`src/rtl/fpu_pkg.sv`:
```
// Shared types and constants for the FPU forwarding/scoreboard controller.
//   FPU_NSTG       : number of FPU pipeline stages tracked (one forward path each)
//   FPU_RW         : FP register index width
//   fpu_sb_entry_t : one in-flight scoreboard entry {v, wen, rd, rdy}
//                    rdy is the stage (1..4) at which the result becomes forwardable
package fpu_pkg;

    localparam int FPU_NSTG = 4;
    localparam int FPU_RW   = 5;

    typedef struct packed {
        logic              v;
        logic              wen;
        logic [FPU_RW-1:0] rd;
        logic [2:0]        rdy;
    } fpu_sb_entry_t;

endpackage

```
`src/rtl/fpu_fwd_ctrl_if.sv`:
```
// Decode-side bundle between the FP decode slot and the forwarding controller.
//   master : decode / pipeline control (drives dec_*, hold, flush)
//   slave  : fpu_fwd_ctrl (drives selects, stall, issue, writeback, stall counter)
interface fpu_fwd_ctrl_if
    import fpu_pkg::*;
#(
    parameter int RW = FPU_RW
) ();

    logic          dec_valid;
    logic [RW-1:0] dec_rs1;
    logic [RW-1:0] dec_rs2;
    logic          dec_use_rs1;
    logic          dec_use_rs2;
    logic          dec_wen;
    logic [RW-1:0] dec_rd;
    logic [1:0]    dec_lat;
    logic          hold;
    logic          flush;

    logic [3:0]    rs1_use;
    logic [3:0]    rs2_use;
    logic          stall;
    logic          issue;
    logic          wb_en;
    logic [RW-1:0] wb_rd;
    logic [15:0]   stall_cnt;

    modport master (
        output dec_valid, dec_rs1, dec_rs2, dec_use_rs1, dec_use_rs2,
               dec_wen, dec_rd, dec_lat, hold, flush,
        input  rs1_use, rs2_use, stall, issue, wb_en, wb_rd, stall_cnt
    );

    modport slave (
        input  dec_valid, dec_rs1, dec_rs2, dec_use_rs1, dec_use_rs2,
               dec_wen, dec_rd, dec_lat, hold, flush,
        output rs1_use, rs2_use, stall, issue, wb_en, wb_rd, stall_cnt
    );

endinterface

```
`src/rtl/fpu_fwd_sel.sv`:
```
// Per-operand forward resolver (purely combinational).
//   stg     : scoreboard entries, index 0 = stage 1 (youngest)
//   rs      : source register index being read at decode
//   rd_en   : operand is actually read (already qualified with dec_valid)
//   sel     : one-hot bypass select, bit k-1 picks the stage-k result; 0 = register file
//   pending : youngest producer exists but its result is not ready yet
module fpu_fwd_sel
    import fpu_pkg::*;
(
    input  fpu_sb_entry_t        stg [FPU_NSTG],
    input  logic [FPU_RW-1:0]    rs,
    input  logic                 rd_en,
    output logic [FPU_NSTG-1:0]  sel,
    output logic                 pending
);

    logic found;

    // Scan from the youngest stage; the first hit shadows every older producer,
    // even if an older one is already ready.
    always_comb begin
        sel     = '0;
        pending = 1'b0;
        found   = 1'b0;
        for (int k = 0; k < FPU_NSTG; k++) begin
            if (!found && rd_en && stg[k].v && stg[k].wen && (stg[k].rd == rs)) begin
                found = 1'b1;
                if (stg[k].rdy <= 3'(k + 1)) begin
                    sel[k] = 1'b1;
                end else begin
                    pending = 1'b1;
                end
            end
        end
    end

endmodule

```
`src/rtl/fpu_fwd_ctrl.sv`:
```
// Scoreboard and operand-bypass controller for the 4-stage FPU pipeline.
//   clk, rst_n : clock, asynchronous active-low reset
//   bus        : fpu_fwd_ctrl_if.slave
//                in : dec_valid, dec_rs1/2, dec_use_rs1/2, dec_wen, dec_rd, dec_lat, hold, flush
//                out: rs1_use, rs2_use (one-hot bypass selects), stall, issue,
//                     wb_en, wb_rd (register-file write from stage 4), stall_cnt (saturating)
module fpu_fwd_ctrl
    import fpu_pkg::*;
#(
    parameter int NSTG = FPU_NSTG,
    parameter int RW   = FPU_RW
) (
    input  logic          clk,
    input  logic          rst_n,
    fpu_fwd_ctrl_if.slave bus
);

    fpu_sb_entry_t stg [NSTG];
    fpu_sb_entry_t new_entry;
    logic [3:0]    rs1_sel;
    logic [3:0]    rs2_sel;
    logic          rs1_pend;
    logic          rs2_pend;
    logic          stall;
    logic          issue;
    logic [15:0]   stall_cnt;

    fpu_fwd_sel u_sel_rs1 (
        .stg     (stg),
        .rs      (bus.dec_rs1),
        .rd_en   (bus.dec_valid & bus.dec_use_rs1),
        .sel     (rs1_sel),
        .pending (rs1_pend)
    );

    fpu_fwd_sel u_sel_rs2 (
        .stg     (stg),
        .rs      (bus.dec_rs2),
        .rd_en   (bus.dec_valid & bus.dec_use_rs2),
        .sel     (rs2_sel),
        .pending (rs2_pend)
    );

    assign stall = bus.dec_valid & (rs1_pend | rs2_pend);
    assign issue = bus.dec_valid & ~stall & ~bus.hold & ~bus.flush;

    // dec_lat is "ready stage minus one", so the stored ready stage is 1..4.
    assign new_entry = '{v: 1'b1, wen: bus.dec_wen, rd: bus.dec_rd,
                         rdy: {1'b0, bus.dec_lat} + 3'd1};

    // Flush outranks hold: the kill must land even while the pipe is frozen.
    always_ff @(posedge clk or negedge rst_n) begin
        if (!rst_n) begin
            for (int k = 0; k < NSTG; k++) begin
                stg[k] <= '0;
            end
        end else if (bus.flush) begin
            for (int k = 0; k < NSTG; k++) begin
                stg[k] <= '0;
            end
        end else if (!bus.hold) begin
            for (int k = NSTG - 1; k > 0; k--) begin
                stg[k] <= stg[k-1];
            end
            stg[0] <= issue ? new_entry : '0;
        end
    end

    always_ff @(posedge clk or negedge rst_n) begin
        if (!rst_n) begin
            stall_cnt <= '0;
        end else if (stall && !bus.hold && (stall_cnt != 16'hFFFF)) begin
            stall_cnt <= stall_cnt + 16'd1;
        end
    end

    // Stage 4 commits even in a flush cycle; it is older than the flush point.
    assign bus.wb_en     = stg[NSTG-1].v & stg[NSTG-1].wen & ~bus.hold;
    assign bus.wb_rd     = RW'(stg[NSTG-1].rd);
    assign bus.rs1_use   = rs1_sel;
    assign bus.rs2_use   = rs2_sel;
    assign bus.stall     = stall;
    assign bus.issue     = issue;
    assign bus.stall_cnt = stall_cnt;

endmodule

```
`src/flat_wrapper.sv`:
```
// flat-port wrapper written by rule: the top's interface ports become plain ports
module fpu_fwd_ctrl_flat import fpu_pkg::*;
#(
    parameter int NSTG = FPU_NSTG,
    parameter int RW   = FPU_RW
)
  (clk, rst_n, bus_dec_valid, bus_dec_rs1, bus_dec_rs2, bus_dec_use_rs1, bus_dec_use_rs2, bus_dec_wen, bus_dec_rd, bus_dec_lat, bus_hold, bus_flush, bus_rs1_use, bus_rs2_use, bus_stall, bus_issue, bus_wb_en, bus_wb_rd, bus_stall_cnt);
  fpu_fwd_ctrl_if #(.RW(RW)) bus_i ();
  input  logic clk;
  input  logic rst_n;
  input wire logic [$bits(bus_i.dec_valid)-1:0] bus_dec_valid;
  input wire logic [$bits(bus_i.dec_rs1)-1:0] bus_dec_rs1;
  input wire logic [$bits(bus_i.dec_rs2)-1:0] bus_dec_rs2;
  input wire logic [$bits(bus_i.dec_use_rs1)-1:0] bus_dec_use_rs1;
  input wire logic [$bits(bus_i.dec_use_rs2)-1:0] bus_dec_use_rs2;
  input wire logic [$bits(bus_i.dec_wen)-1:0] bus_dec_wen;
  input wire logic [$bits(bus_i.dec_rd)-1:0] bus_dec_rd;
  input wire logic [$bits(bus_i.dec_lat)-1:0] bus_dec_lat;
  input wire logic [$bits(bus_i.hold)-1:0] bus_hold;
  input wire logic [$bits(bus_i.flush)-1:0] bus_flush;
  output wire logic [$bits(bus_i.rs1_use)-1:0] bus_rs1_use;
  output wire logic [$bits(bus_i.rs2_use)-1:0] bus_rs2_use;
  output wire logic [$bits(bus_i.stall)-1:0] bus_stall;
  output wire logic [$bits(bus_i.issue)-1:0] bus_issue;
  output wire logic [$bits(bus_i.wb_en)-1:0] bus_wb_en;
  output wire logic [$bits(bus_i.wb_rd)-1:0] bus_wb_rd;
  output wire logic [$bits(bus_i.stall_cnt)-1:0] bus_stall_cnt;
  assign bus_i.dec_valid = bus_dec_valid;
  assign bus_i.dec_rs1 = bus_dec_rs1;
  assign bus_i.dec_rs2 = bus_dec_rs2;
  assign bus_i.dec_use_rs1 = bus_dec_use_rs1;
  assign bus_i.dec_use_rs2 = bus_dec_use_rs2;
  assign bus_i.dec_wen = bus_dec_wen;
  assign bus_i.dec_rd = bus_dec_rd;
  assign bus_i.dec_lat = bus_dec_lat;
  assign bus_i.hold = bus_hold;
  assign bus_i.flush = bus_flush;
  assign bus_rs1_use = bus_i.rs1_use;
  assign bus_rs2_use = bus_i.rs2_use;
  assign bus_stall = bus_i.stall;
  assign bus_issue = bus_i.issue;
  assign bus_wb_en = bus_i.wb_en;
  assign bus_wb_rd = bus_i.wb_rd;
  assign bus_stall_cnt = bus_i.stall_cnt;
  fpu_fwd_ctrl #(.NSTG(NSTG), .RW(RW)) u_core (.clk(clk), .rst_n(rst_n), .bus(bus_i));
endmodule
```
`config.mk`:
```
export PLATFORM = ihp-sg13g2
export DESIGN_NAME = fpu_fwd_ctrl_flat
export DESIGN_NICKNAME = d
export VERILOG_FILES = /design/src/rtl/fpu_pkg.sv /design/src/rtl/fpu_fwd_ctrl_if.sv /design/src/rtl/fpu_fwd_sel.sv /design/src/rtl/fpu_fwd_ctrl.sv /design/src/flat_wrapper.sv
export SDC_FILE = /design/constraint.sdc
export NUM_CORES = 1
export LEC_CHECK = 0
export BUFFER_PORTS_ARGS = -buffer_cell sg13g2_buf_2
export CAP_MARGIN = 30
export CORE_AREA = 24 24 128 131
export DETAILED_ROUTE_END_ITERATION = 8
export DIE_AREA = 0 0 152 155
export GPL_TIMING_DRIVEN = 0
export PLACE_DENSITY_LB_ADDON = 0.12
export SYNTH_ARGS = -nofsm -noshare
export SYNTH_HDL_FRONTEND = slang
export SYNTH_SLANG_ARGS = --single-unit
```
`constraint.sdc`:
```
create_clock -name clk -period 4.5 [get_ports clk]
set_input_delay 0.675 -clock clk [delete_from_list [all_inputs] [get_ports clk]]
set_output_delay 0.675 -clock clk [all_outputs]
set_load 0.005 [all_outputs]
```
==> results of run 1 <==
-- worst max-delay path, delay by kind of cell --
| kind | cells | cell delay, ns |
|---|---|---|
| simple gates | 4 | 0.91 |
| compound gates | 2 | 0.34 |
| buf+inv | 3 | 0.28 |
| xor+xnor | 1 | 0.12 |
-- state kept, by name, indices dropped and copies added (netlist names) --
signal	count
u_core.bus.stall_cnt	16
u_core.bus.wb_rd	5
u_core.stg	35
-- final timing paths --
check	slack [ns]	from	cells past startpoint	end
max	1.48	bus_dec_rs2[4]	10	bus_issue
min	0.29	u_core.stg[30]	2	u_core.stg[30]
max reg2reg	2.51	u_core.stg[14]	11	u_core.bus.stall_cnt[8]
min reg2reg	0.29	u_core.stg[30]	2	u_core.stg[30]
max in group asynchronous	3.20	rst_n	4	u_core.bus.stall_cnt[2]
min in group asynchronous	0.74	rst_n	2	u_core.bus.stall_cnt[8]
-- per-stage QoR --
stage	hold slack [ns]	utilization	worst slack [ns]	total power [mW]
global route	0.3189	0.6163	1.352	0.9391
detailed placement	0.2801	0.6039	1.515	0.7431
finish	0.2926	0.6163	1.485	0.9127
CTS	0.2936	0.6163	1.516	0.9160
floorplan	0.2627	-	2.061	0.7117
global placement	0.2784	0.5895	1.532	0.7378
-- layout make-up --
type / count / share of cell area
buffer: 20 / 0.02504
clock buffer: 9 / 0.02003
timing repair buffer: 75 / 0.09850
inverter: 13 / 0.01252
sequential: 56 / 0.4207
multi-input combinational: 269 / 0.4232
-- power breakdown --
part,switching [mW],internal [mW],total (mW)
Sequential,0.00491,0.670,0.675
Clock,0.105,0.0739,0.179
Combinational,0.0370,0.0223,0.0593
Total,0.147,0.766,0.913
-- placed cells by master, fill, tap and decap left out --
master / count
mux2_1: 1
a22oi_1: 1
a21o_1: 8
and2_1: 7
dfrbpq_1: 56
a221oi_1: 2
nand2b_2: 1
and4_1: 3
inv_4: 2
buf_2: 56
inv_1: 11
nand2_1: 78
o21ai_1: 9
or4_1: 1
nor2_1: 12
nor3_1: 13
nand4_1: 15
buf_1: 37
or2_1: 1
nor2b_1: 3
nand2b_1: 6
xnor2_1: 24
nand3b_1: 1
nand3_1: 3
nor4_1: 10
nor4_2: 4
and3_1: 1
nor3_2: 1
buf_4: 11
xor2_1: 30
a21oi_1: 34
-- routing by layer --
metal	wire, microns	global-route usage	vias to the layer above
Metal3	5646	0.1186	38
Metal2	6084	0.1684	1253
Metal1	-	-	1418
Metal5	24	0	-
Metal4	265	0.001361	2
-- logic make-up after synthesis --
| family | count (synthesis) | synth area share |
|---|---|---|
| buffers and inverters | 33 | 0.04261 |
| multiplexers | 1 | 0.003157 |
| flip-flops | 56 | 0.4773 |
| AND/OR/NAND/NOR | 160 | 0.2481 |
| AO/OA/AOI/OAI | 54 | 0.09248 |
| XOR/XNOR | 54 | 0.1364 |
==> impl_metrics.yaml, run 1 <==
run_status:
  status: "finished clean"
synthesis:
  synth_top_area_share: 0.4773
  ys_seq_area_frac: 0.4773
  yosys.area.top_type: "dfrbpq_1"
  synthesis.nets: 383
  yosys_warnings: 1
  avgSynthCellArea_sq_um: 16.06
  ys_seq_elements: 56
  synth_most_common_cell: "nand2_1"
  yosysUniqueCellTypes: 31
  ys.flop_type: "dfrbpq_1"
  syn-instance-count: 358
  synthTopCellsByCount: "nand2_1 (78), dfrbpq_1 (56), a21oi_1 (34), xor2_1 (30), xnor2_1 (24)"
  synth_area_sq_um: 5748
  synth_area_leaders: "dfrbpq_1 (48%), nand2_1 (9.8%), xor2_1 (7.6%), xnor2_1 (6.1%), a21oi_1 (5.4%)"
job:
  drv_cap: 0
die:
  initial_utilization: 0.5432
  ios: 57
  dieArea_sq_um: 23560
  die_width_microns: 152
  die_h_microns: 155
  row_count: 27
  core-area_sq_um: 10580
  nWellTaps: 0
place:
  place_hpwl_mm: 9.574
  portBuffers: 54
  place_inst: 433
  gp_congestion: 0.4927
  placement.cell_area_sq_um: 6390
grt:
  antenna_found_initial: 0
  grt_overflow: 0
  grt_start_max_net_pins: 9
  grt_pass1_wl_mm: 18.82
  track_usage: 0.07058
  grt_pass1_vias: 2933
timing:
  finalCritPeriodShare: 0.6700
  hold_viol: 0
  grt_setup_unrepaired: "no"
  drv_fanout: 0
  drv_slew: 0
  worst_pin_slew_ns: 0.2998
  max_slew_margin: 0.8804
  timing.fmax_mhz: 331.7
  fin_tns_setup_ns: 0
  fin_crit_ns: 3.015
  finalSetupViolations: 0
  skew_ns: 0.008587
finish:
  diodes: 0
  syn2layout_area_growth_pct: 13.45
  final_layout_size_suffix_gt1_frac: 0.1697
  fillCellCount: 584
  nets: 469
  final_cells: 442
  fin_area_sq_um: 6521
  multi_input_area_sq_um: 2760
  ff_latch_area_sq_um: 2743
drt:
  via_count: 2711
  wire_per_inst_microns: 27.20
  vias_per_cell: 6.133
  drcViolationCount: 0
  drtIter0Drc: 145
  drt.antenna.violating_nets: 0
  wirelength_mm: 12.02
  drt_first_pass_iters: 4
cts:
  cts_resized: 0
  cts_setup_buffers: 0
  cts_tree: "done"
  cts_inserted_buffers: 9
  clk_latency_ns: 0.24
  clk_path_buf_depth: 2
  hold_buffers: 0
  cts.reportedPaths.clkPinSlew_ns: 0.05
  clock-sinks: 56
  cts.htree.levels: 3
  cts-root-buf: "buf_4"
critical_path:
  critical_path.most_common_cell: "buf_2"
  crit_fanout: 7
  crit_type: "primary input to output pin"
  crit_slowest_cell: "nand3_1"
  worstPathRequired_ns: 3.83
  critPathMaxStageDelay_ns: 0.33
  endpoint_kind: "output pin"
  worst_ep_arrival_time_ns: 2.34
  startpoint_type: "primary input"
  crit_chain: "buf_2 > xor2_1 > nor4_2 > nand4_1 > nand3b_1 > o21ai_1 > a221oi_1 > nand3_1 > inv_4 > buf_2"
power:
  ir_worst_vdd_mv: 1.212
  power.leakage_nw: 276.0
  power_density_nw_per_um2: 140.0
min_path:
  hp-class: "register to register"
Note: power is estimated with default switching activity, not from simulation.
==> run 2: changes to the inputs <==
--- a/config.mk
+++ b/config.mk
@@ -5,11 +5,12 @@
 export SDC_FILE = /design/constraint.sdc
 export NUM_CORES = 1
 export LEC_CHECK = 0
+export ABC_AREA = 1
 export BUFFER_PORTS_ARGS = -buffer_cell sg13g2_buf_2
 export CAP_MARGIN = 30
-export CORE_AREA = 24 24 128 131
+export CORE_AREA = 24 24 134 137
 export DETAILED_ROUTE_END_ITERATION = 8
-export DIE_AREA = 0 0 152 155
+export DIE_AREA = 0 0 158 161
 export GPL_TIMING_DRIVEN = 0
 export PLACE_DENSITY_LB_ADDON = 0.12
 export SYNTH_ARGS = -nofsm -noshare
==> constraint.sdc (replaced) <==
create_clock -name clk -period 2.65 [get_ports clk]
set_input_delay 0.3975 -clock clk [delete_from_list [all_inputs] [get_ports clk]]
set_output_delay 0.3975 -clock clk [all_outputs]
set_load 0.005 [all_outputs]
==> run 2 against run 1 <==
Combinational power grew 72%. Critical path depth grew 2. Critical endpoint is now u_core.bus.stall_cnt[6]. Register-to-register slack lost 2.1 ns. Worst setup slack lost 1.1 ns. Power grew 71%.
==> impl_metrics.yaml, run 2 <==
finish:
  syn2layout_area_growth_pct: 12.51
  final_layout_size_suffix_gt1_frac: 0.2004
  fillCellCount: 695
  layout_common_cells: "nand2_1 (95), dfrbpq_1 (56), buf_2 (55), inv_1 (48), o21ai_1 (47)"
  diodes: 0
  top_register: "u_core.stg"
  largest_reg_flops: 35
  nets: 541
  layout_commonest_cell: "nand2_1"
cts:
  cts.reportedPaths.clkPinSlew_ns: 0.05
  cts.htree.levels: 3
  clk_path_buf_depth: 2
  cts_inserted_buffers: 9
  cts_setup_buffers: 0
  cts_tree: "done"
  cts_resized: 0
  clock-sinks: 56
  clk_latency_ns: 0.24
  cts-root-buf: "buf_4"
  hold_buffers: 0
synthesis:
  synth_top_area_share: 0.4516
  synth_area_leaders: "dfrbpq_1 (45%), nand2_1 (11%), o21ai_1 (7.0%), xnor2_1 (6.2%), nand2_2 (5.7%)"
  ys_seq_area_frac: 0.4516
  yosys.area.top_type: "dfrbpq_1"
  avgSynthCellArea_sq_um: 14.06
  ys.flop_type: "dfrbpq_1"
  yosysUniqueCellTypes: 22
  synthesis.nets: 457
  synthTopCellsByCount: "nand2_1 (95), dfrbpq_1 (56), inv_1 (48), o21ai_1 (47), nor2_1 (38)"
  synth_most_common_cell: "nand2_1"
  yosys_warnings: 1
  ys_seq_elements: 56
  syn-instance-count: 432
  synth_area_sq_um: 6075
die:
  die_width_microns: 158
  core-area_sq_um: 12050
  dieArea_sq_um: 25440
  initial_utilization: 0.5041
  ios: 57
  nWellTaps: 0
  row_count: 29
  die_h_microns: 161
power:
  pwr-share-comb: 0.065
  p_seq_frac: 0.741
  p_total_mw: 1.562
  power.leakage_nw: 353.1
  power.internal_mw: 1.313
  switching_share: 0.1596
  power_density_nw_per_um2: 228.6
  clockPowerShare: 0.194
  ir_worst_vdd_mv: 2.426
  p_sw_mw: 0.2493
timing:
  drv_fanout: 0
  finalCritPeriodShare: 0.8426
  skew_ns: 0.005268
  grt_setup_unrepaired: "no"
  timing.fmax_mhz: 447.9
  finalSetupViolations: 0
  fin_tns_setup_ns: 0
  fin_crit_ns: 2.233
  hold_viol: 0
  worst_pin_slew_ns: 0.3802
  max_slew_margin: 0.8484
  drv_slew: 0
job:
  drv_cap: 0
run_status:
  status: "finished clean"
critical_path:
  worstPathRequired_ns: 2.77
  endpoint_kind: "register"
  critPathMaxStageDelay_ns: 0.26
  crit_type: "register to register"
  worst_ep_arrival_time_ns: 2.35
  startpoint_type: "register"
  crit_fanout: 8
  crit_chain: "nand3_1 > nor3_2 > nand3_1 > nor3_2 > nand3_1 > nor3_2 > nand3b_1 > nand2_2 > buf_8 > buf_1 > nand2_2 > nand2_2"
  crit_slowest_cell: "dfrbpq_1"
drt:
  vias_per_cell: 5.628
  routed-wl-metal4_microns: 157
  drcViolationCount: 0
  wire_per_inst_microns: 24.89
  drtIter0Drc: 197
  wirelength_mm: 12.80
  metal2Wirelength_mm: 6.501
  drt_first_pass_iters: 4
  drt.antenna.violating_nets: 0
  highest_layer: "Metal5"
  via_count: 2893
  dr_wl_metal3_mm: 6.109
grt:
  grt_pass1_vias: 3080
  antenna_found_initial: 0
  grt_overflow: 0
  track_usage: 0.07113
  grt_start_max_net_pins: 9
  grt_pass1_wl_mm: 20.28
place:
  place_hpwl_mm: 10.47
  gp_congestion: 0.4996
  portBuffers: 55
min_path:
  hp-class: "register to register"
run 2: stage by stage:
stage          hold slack [ns]  utilization  worst slack, ns  std cells  instance area (sq um)
2_1_floorplan           0.2679            -           0.8310        432                   6075
3_3_place_gp            0.2784       0.5456           0.3546        487                   6574
3_5_place_dp            0.2819       0.5564           0.4053        505                   6704
4_1_cts                 0.2972       0.5672           0.3848        514                   6835
5_1_grt                 0.2999       0.5672           0.1456        514                   6835
6_report                0.2927       0.5672           0.4172        514                   6835
run 2: metal layers:
metal	up-vias	global-route usage
Metal5	-	0
Metal4	4	0
Metal3	44	0.1205
Metal2	1283	0.1683
Metal1	1562	-
run 2: worst paths after layout:
kind	start	end	slack, ns	cells past startpoint
max	u_core.bus.stall_cnt[0]	u_core.bus.stall_cnt[6]	0.42	12
min	u_core.stg[20]	u_core.stg[20]	0.29	2
max reg2reg	u_core.bus.stall_cnt[0]	u_core.bus.stall_cnt[6]	0.42	12
min reg2reg	u_core.stg[20]	u_core.stg[20]	0.29	2
max in group asynchronous	rst_n	u_core.bus.wb_rd[1]	1.59	4
min in group asynchronous	rst_n	u_core.bus.stall_cnt[9]	0.48	2
run 2: area by class of cell:
type	instances	area [sq um]	share of cell area
buffer	14	134.3	0.01964
multi-input combinational	314	2936	0.4295
clock buffer	9	130.6	0.01911
inverter	48	261.3	0.03823
timing repair buffer	73	629.6	0.09212
sequential	56	2743	0.4014
run 2: cell families (layout without fill, tap and decap cells):
group / after synthesis / in the layout / share of synthesized area
compound gates: 65 / 65 / 0.1000
xor+xnor: 40 / 40 / 0.09558
buf+inv: 62 / 144 / 0.06512
flops: 56 / 56 / 0.4516
simple gates: 209 / 209 / 0.2876
run 2: power groups by stage:
| stage | registers (mW) | logic (mW) | clock network (mW) |
|---|---|---|---|
| 2_1_floorplan | 1.17 | 0.0485 | 0 |
| 3_3_place_gp | 1.17 | 0.0931 | 0 |
| 3_5_place_dp | 1.17 | 0.101 | 0 |
| 4_1_cts | 1.16 | 0.101 | 0.314 |
| 5_1_grt | 1.16 | 0.113 | 0.345 |
| 6_report | 1.16 | 0.102 | 0.303 |
run 2: worst max-delay path: cells and delay by family, from the launching register on:
family                 cells  cell delay [ns]
buffers and inverters      2             0.32
DFF                        1             0.26
and+or+nand+nor           10             1.53
==> run 3: changes to the inputs <==
--- a/config.mk
+++ b/config.mk
@@ -8,9 +8,9 @@
 export ABC_AREA = 1
 export BUFFER_PORTS_ARGS = -buffer_cell sg13g2_buf_2
 export CAP_MARGIN = 30
-export CORE_AREA = 24 24 134 137
+export CORE_AREA = 24 24 131 134
 export DETAILED_ROUTE_END_ITERATION = 8
-export DIE_AREA = 0 0 158 161
+export DIE_AREA = 0 0 155 158
 export GPL_TIMING_DRIVEN = 0
 export PLACE_DENSITY_LB_ADDON = 0.12
 export SYNTH_ARGS = -nofsm -noshare
==> constraint.sdc (replaced) <==
create_clock -name clk -period 2.2 [get_ports clk]
set_input_delay 0.33 -clock clk [delete_from_list [all_inputs] [get_ports clk]]
set_output_delay 0.33 -clock clk [all_outputs]
set_load 0.005 [all_outputs]
==> run 3 against run 2 <==
Clock power increased by 18%. Die area decreased by 3.7%. Core utilization increased by 4.2 points. Cell count increased by 0.58%. Largest power group unchanged. Highest routed layer unchanged. Critical path depth increased by 1. First-iteration DRC count decreased by 18%. Power increased by 20%. Non-clock buffer count increased by 3. Hold slack got worse by 0.035 ns. Worst setup slack got worse by 0.24 ns. Sequential power increased by 20%.
==> impl_metrics.yaml, run 3 (synthesized netlist as in run 2, its figures left out) <==
power:
  p_total_mw: 1.874
  power_density_nw_per_um2: 272.8
  ir_worst_vdd_mv: 6.767
  power.leakage_nw: 300.3
critical_path:
  endpoint_kind: "register"
  crit-reg2reg-launch: "u_core.bus.stall_cnt[0]"
  r2r_end: "u_core.bus.stall_cnt[4]"
  worstPathRequired_ns: 2.32
  crit_type: "register to register"
  startpoint_type: "register"
  crit_fanout: 8
  r2r_cells: 13
  r2r_slack_ns: 0.18
  worst_ep_arrival_time_ns: 2.14
place:
  gp_congestion: 0.5127
  place_hpwl_mm: 10.31
  portBuffers: 55
  placement.cell_area_sq_um: 6697
  dp_slack_ns: -0.02949
timing:
  drv_slew: 0
  worst_pin_slew_ns: 0.3685
  max_slew_margin: 0.8531
  drv_fanout: 0
  hold_viol: 0
  fin_tns_setup_ns: 0
  fin_crit_ns: 2.019
  skew_ns: 0.006732
  timing.fmax_mhz: 495.2
  setup_slack_ns: 0.1808
  finalCritPeriodShare: 0.9178
  finalSetupViolations: 0
grt:
  track_usage: 0.07339
  antenna_found_initial: 0
  grt_overflow: 0
  grt_pass1_wl_mm: 19.95
  grt_pass1_vias: 3049
  grt_start_max_net_pins: 9
drt:
  drt_first_pass_iters: 5
  drcViolationCount: 0
  wire_per_inst_microns: 24.24
  drt.antenna.violating_nets: 0
  via_count: 2876
  drtIter0Drc: 161
  vias_per_cell: 5.563
  wirelength_mm: 12.53
die:
  die_h_microns: 158
  nWellTaps: 0
  ios: 57
  initial_utilization: 0.5386
  dieArea_sq_um: 24490
  core-area_sq_um: 11280
  die_width_microns: 155
  row_count: 28
finish:
  fin_area_sq_um: 6868
  nets: 544
  diodes: 0
  syn2layout_area_growth_pct: 13.05
  top_register: "u_core.stg"
  final_layout_size_suffix_gt1_frac: 0.2050
  layout_common_cells: "nand2_1 (95), buf_2 (57), dfrbpq_1 (56), inv_1 (48), o21ai_1 (47)"
  layout_commonest_cell: "nand2_1"
  largest_reg_flops: 35
cts:
  clk_latency_ns: 0.23
  cts.reportedPaths.clkPinSlew_ns: 0.05
  cts_tree: "done"
  cts.htree.levels: 3
  cts_inserted_buffers: 9
  cts-root-buf: "buf_4"
  clk_path_buf_depth: 2
  clock-sinks: 56
min_path:
  hp-start: "bus_dec_rd[2]"
  hp-class: "primary input to register"
  whs_endpoint: "u_core.stg[35]"
  whs_path_depth: 3
run_status:
  status: "finished clean"
job:
  drv_cap: 0
run 3: cell types whose count changed in the layout (fill, tap and decap cells not counted), sizes merged:
cell | before | now
buf | 96 | 99
run 3: worst max-delay path: stages (launching register included):
cell,delay (ns)
dfrbpq_1,0.26
nand3_1,0.11
buf_4,0.10
nor3_2,0.13
nand3_1,0.17
nor3_2,0.16
nand3_1,0.20
nor3_2,0.17
nand3b_1,0.14
nand2_2,0.11
buf_8,0.10
buf_2,0.15
nand2_2,0.07
nand2_2,0.03
run 3: what timing repair did:
item,CTS,global route
setup endpoints to repair,8,9
endpoints found under the hold margin,0,0
setup buffers,0,4
hold buffers,0,0
resized for setup,1,1
pin swaps,0,4
cloned,0,0
run 3: worst max-delay path by stage:
stage                                  from                 endpoint  slack [ns]  depth (start not counted)
CTS                 u_core.bus.stall_cnt[0]  u_core.bus.stall_cnt[4]       0.005                         13
global route        u_core.bus.stall_cnt[0]  u_core.bus.stall_cnt[4]       -0.01                         13
floorplan                    bus_dec_rs1[4]                bus_issue        0.52                         13
finish              u_core.bus.stall_cnt[0]  u_core.bus.stall_cnt[4]        0.18                         13
detailed placement  u_core.bus.stall_cnt[0]  u_core.bus.stall_cnt[4]       -0.03                         12
global placement             bus_dec_rs1[4]                bus_issue        0.05                         14
run 3: power by group:
part,total (mW),internal [mW],switching (mW)
Combinational,0.121,0.0437,0.0769
Clock,0.358,0.151,0.207
Sequential,1.39,1.39,0.00807
Total,1.87,1.58,0.292
run 3: layout make-up:
type / count / area [sq um]
fillers: 638 / 4411
multi-input cells: 314 / 2936
flip-flops and latches: 56 / 2743
repair buffers: 76 / 662.3
inverters: 48 / 261.3
plain buffers: 14 / 134.3
clock buffers: 9 / 130.6
run 3: metal layers:
layer / global-route usage / vias up / wire length (microns)
Metal1: - / 1566 / -
Metal2: 0.1750 / 1239 / 6065
Metal3: 0.1245 / 69 / 6027
Metal4: 0 / 2 / 422
Metal5: 0 / - / 17
run 3: stage by stage:
stage	cells	hold slack, ns	utilization
after CTS	513	0.2408	0.6055
after detailed placement	504	0.2834	0.5938
final	517	0.2575	0.6089
after floorplan	432	0.2679	-
after global routing	517	0.2241	0.6089
after global placement	487	0.2805	0.5829
